[src/rtl/alu_datapath_pipe.sv]
// Register-file ALU datapath: single-cycle logic/arith/shift/compare ops plus an
// iterative shift-add multiplier that stalls the input for WIDTH cycles.
module alu_datapath_pipe #(
  parameter int WIDTH    = 16,
  parameter int REG_ADDR = 4
) (
  input  logic                clk,
  input  logic                reset,
  input  logic                in_valid,
  output logic                in_ready,
  input  logic [7:0]          OP,
  input  logic [REG_ADDR-1:0] ra,
  input  logic [REG_ADDR-1:0] rb,
  input  logic                im_mux,
  input  logic                pc_mux,
  input  logic [WIDTH-1:0]    immediate,
  input  logic [WIDTH-1:0]    pc,
  input  logic                regwrt,
  output logic                out_valid,
  output logic [WIDTH-1:0]    ALU_output,
  output logic [4:0]          flag,
  output logic                busy
);

  localparam int NREG = 1 << REG_ADDR;
  localparam int CW   = $clog2(WIDTH);
  localparam int M    = WIDTH - 1;
  localparam logic [CW-1:0] LAST = CW'(WIDTH - 1);
  localparam logic [5:0]    W6   = 6'(WIDTH);

  localparam logic [7:0] OP_AND = 8'h01, OP_OR  = 8'h02, OP_XOR = 8'h03,
                         OP_ADD = 8'h05, OP_NOT = 8'h07, OP_SUB = 8'h09,
                         OP_CMP = 8'h0B, OP_MOV = 8'h0D, OP_MUL = 8'h0E,
                         OP_LSH = 8'h84, OP_ASH = 8'h86;

  typedef enum logic {IDLE, MUL_RUN} state_t;
  state_t state;

  logic [WIDTH-1:0] rf [NREG];
  logic [WIDTH-1:0] op_a, op_b, res;
  logic [4:0]       flg;
  logic             wr_ok;
  logic [WIDTH:0]   sum, diff;
  logic [4:0]       sh;
  logic [5:0]       mag;
  logic [WIDTH-1:0] shl, shr_l, shr_a;

  logic [WIDTH-1:0]    mul_a, mul_b, mul_acc, mul_acc_nxt;
  logic [CW-1:0]       mul_cnt;
  logic [REG_ADDR-1:0] mul_rb;
  logic                mul_wr;

  assign in_ready = (state == IDLE);
  assign busy     = (state == MUL_RUN);

  assign op_a = im_mux ? immediate : rf[ra];
  assign op_b = pc_mux ? pc : rf[rb];
  assign sum  = {1'b0, op_a} + {1'b0, op_b};
  assign diff = {1'b0, op_a} - {1'b0, op_b};

  // Shift amount is a signed 5-bit field; negative means shift right by |amt|.
  assign sh    = op_a[4:0];
  assign mag   = sh[4] ? (6'd32 - {1'b0, sh}) : {1'b0, sh};
  assign shl   = (mag >= W6) ? '0 : (op_b << mag);
  assign shr_l = (mag >= W6) ? '0 : (op_b >> mag);
  assign shr_a = (mag >= W6) ? {WIDTH{op_b[M]}} : WIDTH'($signed(op_b) >>> mag);

  assign mul_acc_nxt = mul_b[0] ? (mul_acc + mul_a) : mul_acc;

  always_comb begin
    res   = '0;
    flg   = flag;
    wr_ok = 1'b1;
    case (OP)
      OP_AND: res = op_a & op_b;
      OP_OR:  res = op_a | op_b;
      OP_XOR: res = op_a ^ op_b;
      OP_NOT: res = ~op_a;
      OP_MOV: res = op_a;
      OP_ADD: begin
        res    = sum[M:0];
        flg[0] = sum[WIDTH];
        flg[2] = (op_a[M] == op_b[M]) && (sum[M] != op_a[M]);
        flg[3] = (sum[M:0] == '0);
        flg[4] = sum[M];
      end
      OP_SUB: begin
        res    = diff[M:0];
        flg[0] = diff[WIDTH];
        flg[2] = (op_a[M] != op_b[M]) && (diff[M] != op_a[M]);
        flg[3] = (diff[M:0] == '0);
        flg[4] = diff[M];
      end
      OP_CMP: begin
        res    = op_b;
        wr_ok  = 1'b0;
        flg[1] = (op_a > op_b);
        flg[3] = (op_a == op_b);
        flg[4] = ($signed(op_a) > $signed(op_b));
      end
      OP_LSH: res = sh[4] ? shr_l : shl;
      OP_ASH: res = sh[4] ? shr_a : shl;
      default: wr_ok = 1'b0;
    endcase
  end

  always_ff @(posedge clk) begin
    if (reset) begin
      state      <= IDLE;
      out_valid  <= 1'b0;
      ALU_output <= '0;
      flag       <= '0;
      mul_a      <= '0;
      mul_b      <= '0;
      mul_acc    <= '0;
      mul_cnt    <= '0;
      mul_rb     <= '0;
      mul_wr     <= 1'b0;
      for (int i = 0; i < NREG; i++) rf[i] <= '0;
    end else begin
      out_valid <= 1'b0;
      case (state)
        IDLE: if (in_valid) begin
          if (OP == OP_MUL) begin
            state   <= MUL_RUN;
            mul_a   <= op_a;
            mul_b   <= op_b;
            mul_acc <= '0;
            mul_cnt <= '0;
            mul_rb  <= rb;
            mul_wr  <= regwrt;
          end else begin
            ALU_output <= res;
            flag       <= flg;
            out_valid  <= 1'b1;
            if (regwrt && wr_ok) rf[rb] <= res;
          end
        end
        MUL_RUN: begin
          mul_acc <= mul_acc_nxt;
          mul_a   <= mul_a << 1;
          mul_b   <= mul_b >> 1;
          mul_cnt <= mul_cnt + 1'b1;
          if (mul_cnt == LAST) begin
            state      <= IDLE;
            ALU_output <= mul_acc_nxt;
            out_valid  <= 1'b1;
            if (mul_wr) rf[mul_rb] <= mul_acc_nxt;
          end
        end
        default: state <= IDLE;
      endcase
    end
  end

endmodule
[config.mk]
export PLATFORM = ihp-sg13g2
export DESIGN_NAME = alu_datapath_pipe
export DESIGN_NICKNAME = d
export VERILOG_FILES = /design/src/rtl/alu_datapath_pipe.sv
export SDC_FILE = /design/constraint.sdc
export NUM_CORES = 1
export LEC_CHECK = 0
export BUFFER_PORTS_ARGS = -buffer_cell sg13g2_buf_4
export CAP_MARGIN = 20
export CELL_PAD_IN_SITES_DETAIL_PLACEMENT = 2
export CELL_PAD_IN_SITES_GLOBAL_PLACEMENT = 2
export CORE_MARGIN = 25
export CORE_UTILIZATION = 43
export DETAILED_ROUTE_END_ITERATION = 6
export PLACE_DENSITY = 0.81
export SYNTH_ARGS = -nofsm -noshare
export SYNTH_HDL_FRONTEND = slang
export SYNTH_SLANG_ARGS = --single-unit
[constraint.sdc]
create_clock -name clk -period 3.6 [get_ports clk]
set_input_delay 0.54 -clock clk [delete_from_list [all_inputs] [get_ports clk]]
set_output_delay 0.54 -clock clk [all_outputs]
set_load 0.03 [all_outputs]
# Word level (Yosys, flattened, before mapping)
# Memories as Yosys holds them, arrays and structs flattened.
# Cells that the tools add are included.
# Widths: inputs -> output; s select.
dict set report word_totals {
  in_bits 54
  ff_bits 80
  memories 1
  mem_bits_rw 256
  wordCells 124
  out_inout_bits 24
}
dict set report op_classes {
  mux 57
  n_addsub 5
  shifts 3
  bitwise_logic 6
  n_reduce_logical 16
  n_eq_ne 21
  n_lt_le_gt_ge 3
}
# memory words word_bits read_ports rd_clocked_by_memory_dff wr line
set mem_list {}
lappend mem_list {rf 16 16 2 0 16 39} ;# logic [WIDTH-1:0] rf [NREG];
# cell count
set op_table {}
lappend op_table {{$mux 16} 19}
lappend op_table {{$pmux 16 s10} 1}
lappend op_table {{$pmux 16 s2} 4}
lappend op_table {{$eq 8x4->1 const B} 4}
lappend op_table {{$gt 16x16->1} 2}
lappend op_table {{$logic_not 16->1} 2}
lappend op_table {{$reduce_or 16->1} 2}
lappend op_table {{$mux 1} 22}
lappend op_table {{$add 16x16->17} 1}
lappend op_table {{$sub 16x16->17} 1}
lappend op_table {{$add 16x16->16} 1}
lappend op_table {{$and 16x16->16} 1}
lappend op_table {{$eq 16x16->1} 1}
lappend op_table {{$eq 8x2->1 const B} 2}
lappend op_table {{$eq 8x3->1 const B} 2}
lappend op_table {{$eq 8x8->1 const B} 2}
lappend op_table {{$mux 4} 4}
lappend op_table {{$not 16->16} 1}
lappend op_table {{$or 16x16->16} 1}
lappend op_table {{$shl 16x6->16} 1}
lappend op_table {{$shr 16x6->16} 1}
lappend op_table {{$sshr 16x6->16} 1}
lappend op_table {{$xor 16x16->16} 1}
lappend op_table {{$reduce_and 4->1} 3}
lappend op_table {{other kinds (20)} 31}

# Depth between registers and ports, before layout
# Gate-level depths: netlist (run 1).
dict set report logic_depth {
  word_depth 13
  depth_mapped 22
  mapped_depth_nobuf 13
}

# Worst setup path after synthesis (run 1)
# OpenSTA, ideal clock, no wires.
dict set report synth_timing {
  path_kind {input to register}
  from {in ra[0]}
  to {mem rf[0][14]}
  required_ns 3.476
  path_slack_ns 0.655
  setup_time_ns 0.124
  path_buffers 8
  stages 19
  t_arrival_ns 2.821
  path_cell_list {buf_8 buf_16 buf_8 mux2_1 mux4_1 o21ai_1 or2_1 buf_8 xnor2_1 buf_4 buf_4 mux4_1 mux4_1 nor2b_1 or4_1 o21ai_1 buf_2 buf_8 o21ai_1}
}
# item line
set synth_rtl {}
lappend synth_rtl {{start: declaration} 12} ;# input logic [REG_ADDR-1:0] ra,
lappend synth_rtl {{end: declaration} 39}

==> results of run 1 <==
-- report_power, final --
| group | switching (µW) | internal, µW |
|---|---|---|
| logic | 1010 | 711 |
| registers | 4.21 | 5070 |
| clock network | 1270 | 2340 |
| total | 2290 | 8120 |
-- routing by layer --
metal / GRT usage, % / part of all wire (%)
Metal2: 36.52 / 51
Metal3: 20.85 / 40
Metal4: 1.496 / 8.3
Metal5: 0 / 0.29
-- worst max-delay path, stage by stage --
cell,delay (ps)
buf_4,140
buf_8,120
buf_4,150
mux4_1,240
o21ai_1,300
a221oi_1,250
buf_8,150
buf_2,130
nand2_1,80
nand3b_1,100
a221oi_1,230
o21ai_1,80
buf_2,120
buf_1,80
and4_1,90
nor4_2,150
nand3b_1,130
buf_4,100
o21ai_1,180
buf_8,150
buf_8,90
o21ai_1,110
-- final timing paths --
path / endpoint / slack (ps) / cells after the start
max: rf[10][15]$_SDFFCE_PN0P_ / 9 / 22
min: mul_cnt[3]$_SDFFE_PP0P_ / 290 / 1
max reg2reg: rf[10][15]$_SDFFCE_PN0P_ / 350 / 19
min reg2reg: mul_cnt[3]$_SDFFE_PP0P_ / 290 / 1
-- registers in the layout, indices dropped and copies added (netlist names) --
register	flops
mul_acc	16
mul_rb	4
flag	5
mul_a	16
rf	256
ALU_output	16
busy	1
mul_cnt	4
out_valid	1
mul_wr	1
mul_b	16
-- cell usage in the layout (no fill, tap or decap), types with 132 or more instances in the layout --
cell,instances
nand3_1,303
nor2_1,179
o21ai_1,435
tiehi,336
nand2_1,201
mux2_1,160
mux4_1,132
buf_1,453
dfrbpq_1,336
a21oi_1,160
-- cell families (layout without fill, tap and decap cells) --
logic type | Yosys count | in the layout | share of synthesized area, %
and+or+nand+nor | 1077 | 1077 | 20.27
AOI/OAI and AO/OA | 749 | 749 | 15.56
buffers and inverters | 473 | 802 | 10.51
DFF | 336 | 336 | 34.91
muxes | 292 | 292 | 16.82
xor gates and xnor gates | 62 | 62 | 1.909
other | 1 | 336 | 0.01539
-- final cells by class --
| class | count | area, µm² | share of cell area, % |
|---|---|---|---|
| Clock buffer | 58 | 2631 | 4.828 |
| Clock inverter | 1 | 7.258 | 0.01332 |
| Inverter | 42 | 228.6 | 0.4195 |
| Multi-Input combinational cell | 2180 | 25770 | 47.29 |
| Sequential cell | 336 | 16460 | 30.21 |
| Tie cell | 336 | 2439 | 4.475 |
| Timing Repair Buffer | 701 | 6956 | 12.77 |
-- repair_timing --
action | CTS | global route
gates resized for setup | 0 | 12
pin swaps | 4 | 12
setup buffers | 2 | 12
endpoints found under the setup margin | 12 | 36
-- metrics by stage --
| stage | std cells | hold WS [ps] | util, % |
|---|---|---|---|
| floorplan | 3325 | 260.5 | - |
| global placement | 3582 | 275.9 | 47.59 |
| detailed placement | 3582 | 286.9 | 47.59 |
| CTS | 3643 | 296.2 | 50.05 |
| global route | 3654 | 327.0 | 50.18 |
| finish | 3654 | 291.8 | 50.18 |
==> summary.md, run 1 <==
| Metric | Value |
|---|---|
| Max-fanout violation count | `0` |
| Fin nets | `3703` |
| Share of post-route cells with drive strength above 1 | `9.305%` |
| Final period util | `99.76%` |
| Post-DP HPWL | `127000 µm` |
| Post-synth top area share | `34.91%` |
| Pins Over Slew Limit | `0` |
| Via count | `27270` |
| Rows | `87` |
| Ant. Diodes | `0` |
| Initial antenna violation count | `0` |
| Metal3 WL | `67580 µm` |
| CTS tree | `done` |
| Clock sinks | `336` |
| Slew headroom | `75.86%` |
| Starting Density | `43.42%` |
| Static Leakage | `3.621 µW` |
| Routed Antenna Nets | `0` |
| Setup violators final | `0` |
| Critical Path RT | `3750 ps` |
| Tap cell instance count | `0` |
| Via density per instance | `7.464` |
| CP Launch Point | `ra[2]` |
| Status | `finished clean` |
| Post-layout min period | `3591 ps` |
| Arr. time, crit path | `3740 ps` |
| Largest area contributor in the netlist | `dfrbpq_1` |
| H-tree depth | `3` |
| Min-delay worst type | `flip-flop to flip-flop` |
| Top FF cell, synth | `dfrbpq_1` |
| DRC Markers | `0` |
| Routed WL | `167700 µm` |
| Root Buffer | `buf_16` |
| R2r startpoint | `rf[13][2]$_SDFFCE_PN0P_` |
| Area growth syn-to-layout | `15.56%` |
| Total CTS buffers | `52` |
| Most frequent cell after synthesis | `o21ai_1` |
| Pin count of the biggest net entering global routing | `9` |
| Post-synthesis sequential area ratio | `34.91%` |
| Syn Area/Cell | `15.77 µm²` |
| Wire length on Metal2 | `85750 µm` |
| Power Total | `10410 µW` |
| First-pass GRT wire length | `233300 µm` |
| Top-level I/O count | `78` |
| First-pass detailed-route iteration total | `5` |
| Worst-margin pin slew | `605.3 ps` |
| Die Y | `381.1 µm` |
| Global route overflow | `0` |
| Later-pin clock latency in the skew report | `300 ps` |
| Top cells by area, synth | `dfrbpq_1, mux4_1, o21ai_1, mux2_1, nand3_1` |
| DIE AREA | `0.1453 mm²` |
| PD cells | `191.1 mW/mm²` |
| Die X | `381.1 µm` |
| CP Class | `primary input to flip-flop` |
| Endpoints failing hold | `0` |
| Dpl cell area | `0.05169 mm²` |
| Post-Syn Area | `0.04715 mm²` |
| Core area | `0.1086 mm²` |
| Yosys cell types | `39` |
| Crit end category | `flip-flop` |
| Fillers | `6902` |
| Setup TNS | `0 ps` |
| Metal4 wire length | `13920 µm` |
| Setup WS pre-CTS | `-366.8 ps` |
| #FFs+latches synth | `336` |
| Post-cts hold buffer count | `0` |
| Final Cell Area | `0.05449 mm²` |
| Setup WS post-layout | `8.530 ps` |
| List of most frequent post-synthesis cells | `o21ai_1, dfrbpq_1, nand3_1` |
| WL/cell | `45.91 µm` |
| Port buffer count | `77` |
| Initial drt markers | `2331` |
| RSZ-0062 raised after global routing | `true` |
| Max_cap viols | `0` |
| Cells after Synth | `2990` |
| Crit-path max FO | `8` |
| Worst IR Drop VDD | `9249 µV` |
| Via count of the first global-routing pass | `26900` |
| Max Fclk | `0.2784 GHz` |
| Worst setup SP type | `primary input` |
| Clock skew | `16.59 ps` |
| Clk pin slew, worst setup/hold paths | `30 ps` |
| Global Route Usage Sum | `14.29%` |
| Yosys Warn Count | `1` |
| Placer Congestion | `0.5837` |
| HP Start | `mul_cnt[3]$_SDFFE_PP0P_` |
| Worst-case clock buffer depth | `3` |
(Power assumes the default switching activity.)
==> run 2: changes to the inputs <==
--- a/config.mk
+++ b/config.mk
@@ -12,6 +12,7 @@
 export CORE_MARGIN = 25
 export CORE_UTILIZATION = 43
 export DETAILED_ROUTE_END_ITERATION = 6
+export GPL_TIMING_DRIVEN = 0
 export PLACE_DENSITY = 0.81
 export SYNTH_ARGS = -nofsm -noshare
 export SYNTH_HDL_FRONTEND = slang
==> summary.md, run 2 (same netlist as run 1, synthesis figures left out) <==
| Metric | Value |
|---|---|
| Final Cell Area | `0.05951 mm² (+9.2%)` |
| Failing checks | `negative setup slack` |
| R2r setup slk | `160 ps (-190 ps)` |
| Biggest register | `rf` |
| Top-level I/O count | `78 (unchanged)` |
| Pins Over Slew Limit | `0 (unchanged)` |
| Clk pin slew, worst setup/hold paths | `30 ps (about the same)` |
| Die Y | `381.1 µm (unchanged)` |
| Post-DP HPWL | `153800 µm (+21%)` |
| Initial antenna violation count | `1 (+1)` |
| Die X | `381.1 µm (unchanged)` |
| Max reg flops | `256 (unchanged)` |
| Via count of the first global-routing pass | `27850 (+3.5%)` |
| Post-layout min period | `3779 ps (+187.2 ps)` |
| Max Fclk | `0.2646 GHz (-5.0%)` |
| Max_cap viols | `0 (unchanged)` |
| Root Buffer | `buf_16` |
| CTS tree | `done` |
| Starting Density | `43.42% (unchanged)` |
| Fin nets | `3959 (+6.9%)` |
| Pin count of the biggest net entering global routing | `9 (unchanged)` |
| Fin cells | `3909 (+7.0%)` |
| Total CTS buffers | `51 (-1.9%)` |
| Area growth syn-to-layout | `26.20%` |
| First-pass detailed-route iteration total | `5 (unchanged)` |
| Status | `complete, but fails checks` |
| Setup WS post-layout | `-178.6 ps (-187.2 ps)` |
| Power Total | `10870 µW (+4.4%)` |
| R2R Path End | `rf[15][10]$_SDFFCE_PN0P_` |
| Clock skew | `16.83 ps (+0.2389 ps)` |
| DIE AREA | `0.1453 mm² (unchanged)` |
| Placed cells | `3637 (+1.5%)` |
| Min-delay worst type | `flip-flop to flip-flop` |
| Via count | `30410 (+11%)` |
| Setup violators final | `94 (+94)` |
| Via density per instance | `7.779 (+4.2%)` |
| Most frequent cells in the layout | `buf_1, o21ai_1, dfrbpq_1, tiehi, nand3_1` |
| Critical Path RT | `3760 ps (about the same)` |
| Global Route Usage Sum | `16.84% (+2.6 points)` |
| Worst r2r path cells | `18 (-1)` |
| Worst setup SP type | `primary input` |
| RSZ-0062 raised after global routing | `true` |
| CP Class | `primary input to flip-flop` |
| Fillers | `6630 (-3.9%)` |
| Slew headroom | `78.67% (+2.8 points)` |
| Port buffer count | `62 (-19%)` |
| DRC Markers | `0 (unchanged)` |
| Ant. Diodes | `0 (unchanged)` |
| Worst Hold Path EP | `ALU_output[0]$_SDFFE_PP0P_` |
| Clock sinks | `336 (unchanged)` |
| Core area | `0.1086 mm² (unchanged)` |
| Share of post-route cells with drive strength above 1 | `14.68% (+5.4 points)` |
| Endpoints failing hold | `0 (unchanged)` |
| PD cells | `182.7 mW/mm² (-4.4%)` |
| Worst-margin pin slew | `534.8 ps (-70.45 ps)` |
| Initial drt markers | `3259 (+40%)` |
| Tap cell instance count | `0 (unchanged)` |
| Dpl cell area | `0.05230 mm² (+1.2%)` |
| WL/cell | `53.42 µm (+16%)` |
| H-tree depth | `3 (unchanged)` |
| Arr. time, crit path | `3940 ps (+200 ps)` |
| Crit-path max FO | `8 (unchanged)` |
| Crit end category | `flip-flop` |
| Max-fanout violation count | `0 (unchanged)` |
| Worst-case clock buffer depth | `3 (unchanged)` |
| HP Start | `ALU_output[0]$_SDFFE_PP0P_` |
| Later-pin clock latency in the skew report | `300 ps (about the same)` |
| Rows | `87 (unchanged)` |
| Static Leakage | `3.419 µW (-5.6%)` |
| Worst Hold Depth | `2 (+1)` |
| Global route overflow | `0 (unchanged)` |
| Commonest non-fill, non-tap cell in the layout | `buf_1` |
| Worst IR Drop VDD | `18550 µV (+100%)` |
| First-pass GRT wire length | `264800 µm (+13%)` |
| Routed Antenna Nets | `0 (unchanged)` |
| R2r startpoint | `mul_cnt[0]$_SDFFE_PP0P_` |
| Routed WL | `208800 µm (+24%)` |
| Placer Congestion | `0.5436 (-6.9%)` |
| Setup TNS | `-5063 ps (-5063 ps)` |
| Final period util | `105.0% (+5.2 points)` |
[run 2: cell count changes in the layout (fill, tap and decap cells not counted), sizes merged]
cell  before   now
inv       43    42
buf      759  1015
[run 2: repair_timing]
| item | 4_1_cts | 5_1_grt |
|---|---|---|
| hold buffers | 0 | 0 |
| resized for setup | 281 | 181 |
| setup buffers | 85 | 150 |
| pin swaps | 64 | 113 |
| gates cloned | 0 | 0 |
| setup endpoints to repair | 281 | 229 |
[run 2: layer usage]
metal	vias to the layer above	GRT usage, %	wire length [µm]
Metal1	12660	-	-
Metal2	15480	43.04	102100
Metal3	2209	24.10	80710
Metal4	65	2.372	25520
Metal5	-	0	515
[run 2: metrics by stage]
step           hold slack (ps)  utilization, %  setup WS, ps
2_1_floorplan            260.5               -         654.9
5_1_grt                  320.4           54.79        -200.5
3_3_place_gp             279.2           46.48        -805.7
6_report                 296.0           54.79        -178.6
3_5_place_dp             288.2           48.16         -2911
4_1_cts                  295.4           52.45        0.8940
[run 2: worst max path at each step]
| stage | from | to |
|---|---|---|
| final | rb[2] | rf[15][15]$_SDFFCE_PN0P_ |
| after global routing | ra[0] | rf[15][9]$_SDFFCE_PN0P_ |
| after CTS | ra[0] | rf[12][2]$_SDFFCE_PN0P_ |
| after detailed placement | ra[2] | rf[13][11]$_SDFFCE_PN0P_ |
| after global placement | rb[2] | rf[9][11]$_SDFFCE_PN0P_ |
| after floorplan | ra[0] | rf[0][14]$_SDFFCE_PN0P_ |
[run 2: cell type report]
type	instances	area (µm²)	area share [%]
Multi-Input combinational cell	2180	26080	43.83
Sequential cell	336	16460	27.66
Timing Repair Buffer	541	6505	10.93
Buffer	417	5196	8.732
Clock buffer	57	2586	4.345
Tie cell	336	2439	4.098
Inverter	42	237.7	0.3994
[run 2: report_power, final]
part / switching, µW / total [µW] / internal [µW]
registers: 3.84 / 5070 / 5070
logic: 1200 / 2160 / 964
clock network: 1330 / 3640 / 2300
total: 2540 / 10900 / 8330
[run 2: critical path: stages]
cell      delay, ps
buf_16           70
buf_8            80
buf_4           140
mux2_1          200
mux4_1          260
o21ai_1         230
a21o_1          140
buf_4           120
xnor2_1          80
buf_4           100
nand3b_1        190
o21ai_1         260
or3_1           170
buf_4           110
a221oi_1        120
buf_1           110
o21ai_1         100
nand3b_1        130
buf_4           120
o21ai_1         270
buf_8           170
buf_16           80
buf_16           70
o21ai_1          80
==> run 3: changes to the inputs <==
==> constraint.sdc (replaced) <==
create_clock -name clk -period 3.6 [get_ports clk]
set_input_delay 0.9 -clock clk [delete_from_list [all_inputs] [get_ports clk]]
set_output_delay 0.9 -clock clk [all_outputs]
set_load 0.03 [all_outputs]
==> summary.md, run 3 (same netlist as run 1, synthesis figures left out) <==
| Metric | Value |
|---|---|
| Status | `complete, but fails checks` |
| Failing checks | `negative setup slack` |
| Biggest register | `rf` |
| Slew headroom | `78.46% (-0.21 points)` |
| CP Class | `primary input to flip-flop` |
| Setup violators final | `275 (+190%)` |
| Worst IR Drop VDD | `5530 µV (-70%)` |
| Later-pin clock latency in the skew report | `300 ps (about the same)` |
| Global Route Usage Sum | `17.66% (+0.82 points)` |
| DIE AREA | `0.1453 mm² (unchanged)` |
| Commonest non-fill, non-tap cell in the layout | `buf_1` |
| Core area | `0.1086 mm² (unchanged)` |
| H-tree depth | `3 (unchanged)` |
| Root Buffer | `buf_16` |
| Routed Antenna Nets | `0 (unchanged)` |
| Fin nets | `3998 (+0.99%)` |
| DRC Markers | `0 (unchanged)` |
| Critical Path RT | `3760 ps (about the same)` |
| R2r startpoint | `rf[9][0]$_SDFFCE_PN0P_` |
| Worst Hold Depth | `2 (unchanged)` |
| Setup WS post-layout | `-615.5 ps (-436.9 ps)` |
| CTS tree | `done` |
| Clk pin slew, worst setup/hold paths | `30 ps (about the same)` |
| Buf/Inv on CP | `15 (+4)` |
| Initial antenna violation count | `2 (+1)` |
| Max reg flops | `256 (unchanged)` |
| Post-layout min period | `4216 ps (+436.9 ps)` |
| Crit-path max FO | `8 (unchanged)` |
| Post-DP HPWL | `153800 µm (unchanged)` |
| Pins Over Slew Limit | `0 (unchanged)` |
| Share of post-route cells with drive strength above 1 | `16.19% (+1.5 points)` |
| CP top delay family | `buffers and inverters` |
| Clock sinks | `336 (unchanged)` |
| Starting Density | `43.42% (unchanged)` |
| Final Cell Area | `0.06176 mm² (+3.8%)` |
| Worst-case clock buffer depth | `3 (unchanged)` |
| Worst path max stage delay | `280 ps (about the same)` |
| Number of stages on the worst setup path | `27 (+13%)` |
| HP Start | `ALU_output[0]$_SDFFE_PP0P_` |
| Via count | `31780 (+4.5%)` |
| Worst setup SP type | `primary input` |
| Critical path's slowest cell | `o21ai_1` |
| Routed WL | `225100 µm (+7.8%)` |
| Total CTS buffers | `51 (unchanged)` |
| Hold Slack | `294.8 ps (-1.242 ps)` |
| First-pass GRT wire length | `277100 µm (+4.7%)` |
| Global route overflow | `0 (unchanged)` |
| Die Y | `381.1 µm (unchanged)` |
| Most frequent cells in the layout | `buf_1, o21ai_1, dfrbpq_1, tiehi, nand3_1` |
| Placer Congestion | `0.5436 (unchanged)` |
| Worst-margin pin slew | `540.0 ps (+5.201 ps)` |
| Worst r2r path cells | `23 (+5)` |
| Final period util | `117.1% (+12 points)` |
| Max_cap viols | `0 (unchanged)` |
| Pin count of the biggest net entering global routing | `9 (unchanged)` |
| Area growth syn-to-layout | `30.98%` |
| R2R Path End | `rf[9][15]$_SDFFCE_PN0P_` |
| Placed cells | `3637 (unchanged)` |
| First-pass detailed-route iteration total | `5 (unchanged)` |
| Clock skew | `18.99 ps (+2.158 ps)` |
| Crit end category | `flip-flop` |
| Via count of the first global-routing pass | `28590 (+2.7%)` |
| Arr. time, crit path | `4380 ps (+440 ps)` |
| Initial drt markers | `4131 (+27%)` |
| Dpl cell area | `0.05230 mm² (unchanged)` |
| Die X | `381.1 µm (unchanged)` |
| Static Leakage | `3.359 µW (-1.7%)` |
| Endpoints failing hold | `0 (unchanged)` |
| PD cells | `181.5 mW/mm² (-0.65%)` |
| Via density per instance | `8.049 (+3.5%)` |
| Worst Hold Path EP | `ALU_output[0]$_SDFFE_PP0P_` |
| Min-delay worst type | `flip-flop to flip-flop` |
| Post-layout util | `56.87% (+2.1 points)` |
| Ant. Diodes | `0 (unchanged)` |
| Most used cell along the critical path | `buf_16` |
| RSZ-0062 raised after global routing | `true` |
| Rows | `87 (unchanged)` |
| Tap cell instance count | `0 (unchanged)` |
| Max Fclk | `0.2372 GHz (-10%)` |
| WL/cell | `57.02 µm (+6.7%)` |
| Port buffer count | `62 (unchanged)` |
| R2r setup slk | `70 ps (-90 ps)` |
| Top-level I/O count | `78 (unchanged)` |
| Fin cells | `3948 (+1.0%)` |
| Max-fanout violation count | `0 (unchanged)` |
[run 3: cell types whose count changed in the layout (fill, tap and decap cells not counted), moves of 4 or more]
| cell | before | now |
|---|---|---|
| buf_2 | 111 | 101 |
| buf_16 | 104 | 148 |
| nor2b_1 | 42 | 36 |
| nor2b_2 | 2 | 8 |
| buf_4 | 157 | 140 |
| nand2_2 | 8 | 12 |
| a21oi_1 | 150 | 145 |
| buf_8 | 99 | 119 |
| nor2_1 | 162 | 151 |
| nor2_2 | 30 | 41 |
| nand2_1 | 196 | 192 |
| a21oi_2 | 13 | 18 |
[run 3: layer usage]
metal   track usage [%]  part of all wire (%)  vias to the layer above  wire (µm)
Metal1                -                     -                    12730          -
Metal2            44.73                    47                    16020     105100
Metal3            24.71                    38                     2898      85050
Metal4            3.505                    15                      138      33640
Metal5          0.06120                  0.61                        -       1368
[run 3: power breakdown]
group,internal [µW],switching (µW)
combinational,1150,1320
sequential,5060,3.97
clock,2300,1360
total,8520,2690
[run 3: area by class of cell]
class | instances | area, µm²
Timing Repair Buffer | 583 | 8335
Buffer | 414 | 5510
Clock buffer | 57 | 2586
Inverter | 42 | 239.5
Fill cell | 6407 | 46840
Tie cell | 336 | 2439
Sequential cell | 336 | 16460
Multi-Input combinational cell | 2180 | 26190
[run 3: worst max-delay path by stage]
stage	start	to	slack, ps
after floorplan	ra[0]	rf[0][14]$_SDFFCE_PN0P_	290
after global placement	rb[2]	rf[9][11]$_SDFFCE_PN0P_	-1170
after detailed placement	ra[2]	rf[13][11]$_SDFFCE_PN0P_	-3270
after CTS	ra[2]	rf[10][15]$_SDFFCE_PN0P_	-260
after global routing	ra[2]	rf[11][2]$_SDFFCE_PN0P_	-640
final	ra[1]	rf[9][15]$_SDFFCE_PN0P_	-620
[run 3: worst min-delay path, stage by stage (launching register included)]
cell and delay [ps]:
dfrbpq_1 170, nand2_1 40, a21oi_1 50
[run 3: what timing repair did]
| action | CTS | global route |
|---|---|---|
| hold buffers | 0 | 0 |
| pin swaps | 97 | 117 |
| resized for setup | 458 | 195 |
| setup endpoints to repair | 288 | 269 |
| setup buffers | 140 | 149 |
[run 3: stage by stage]
step           power (µW)  TNS (ps)  setup WS [ps]
3_5_place_dp         6821   -744130          -3271
3_3_place_gp         6684   -187120          -1166
4_1_cts             10620    -28300         -264.3
5_1_grt             11350   -121610         -643.5
2_1_floorplan        6226         0          294.9
6_report            11210   -106980         -615.5
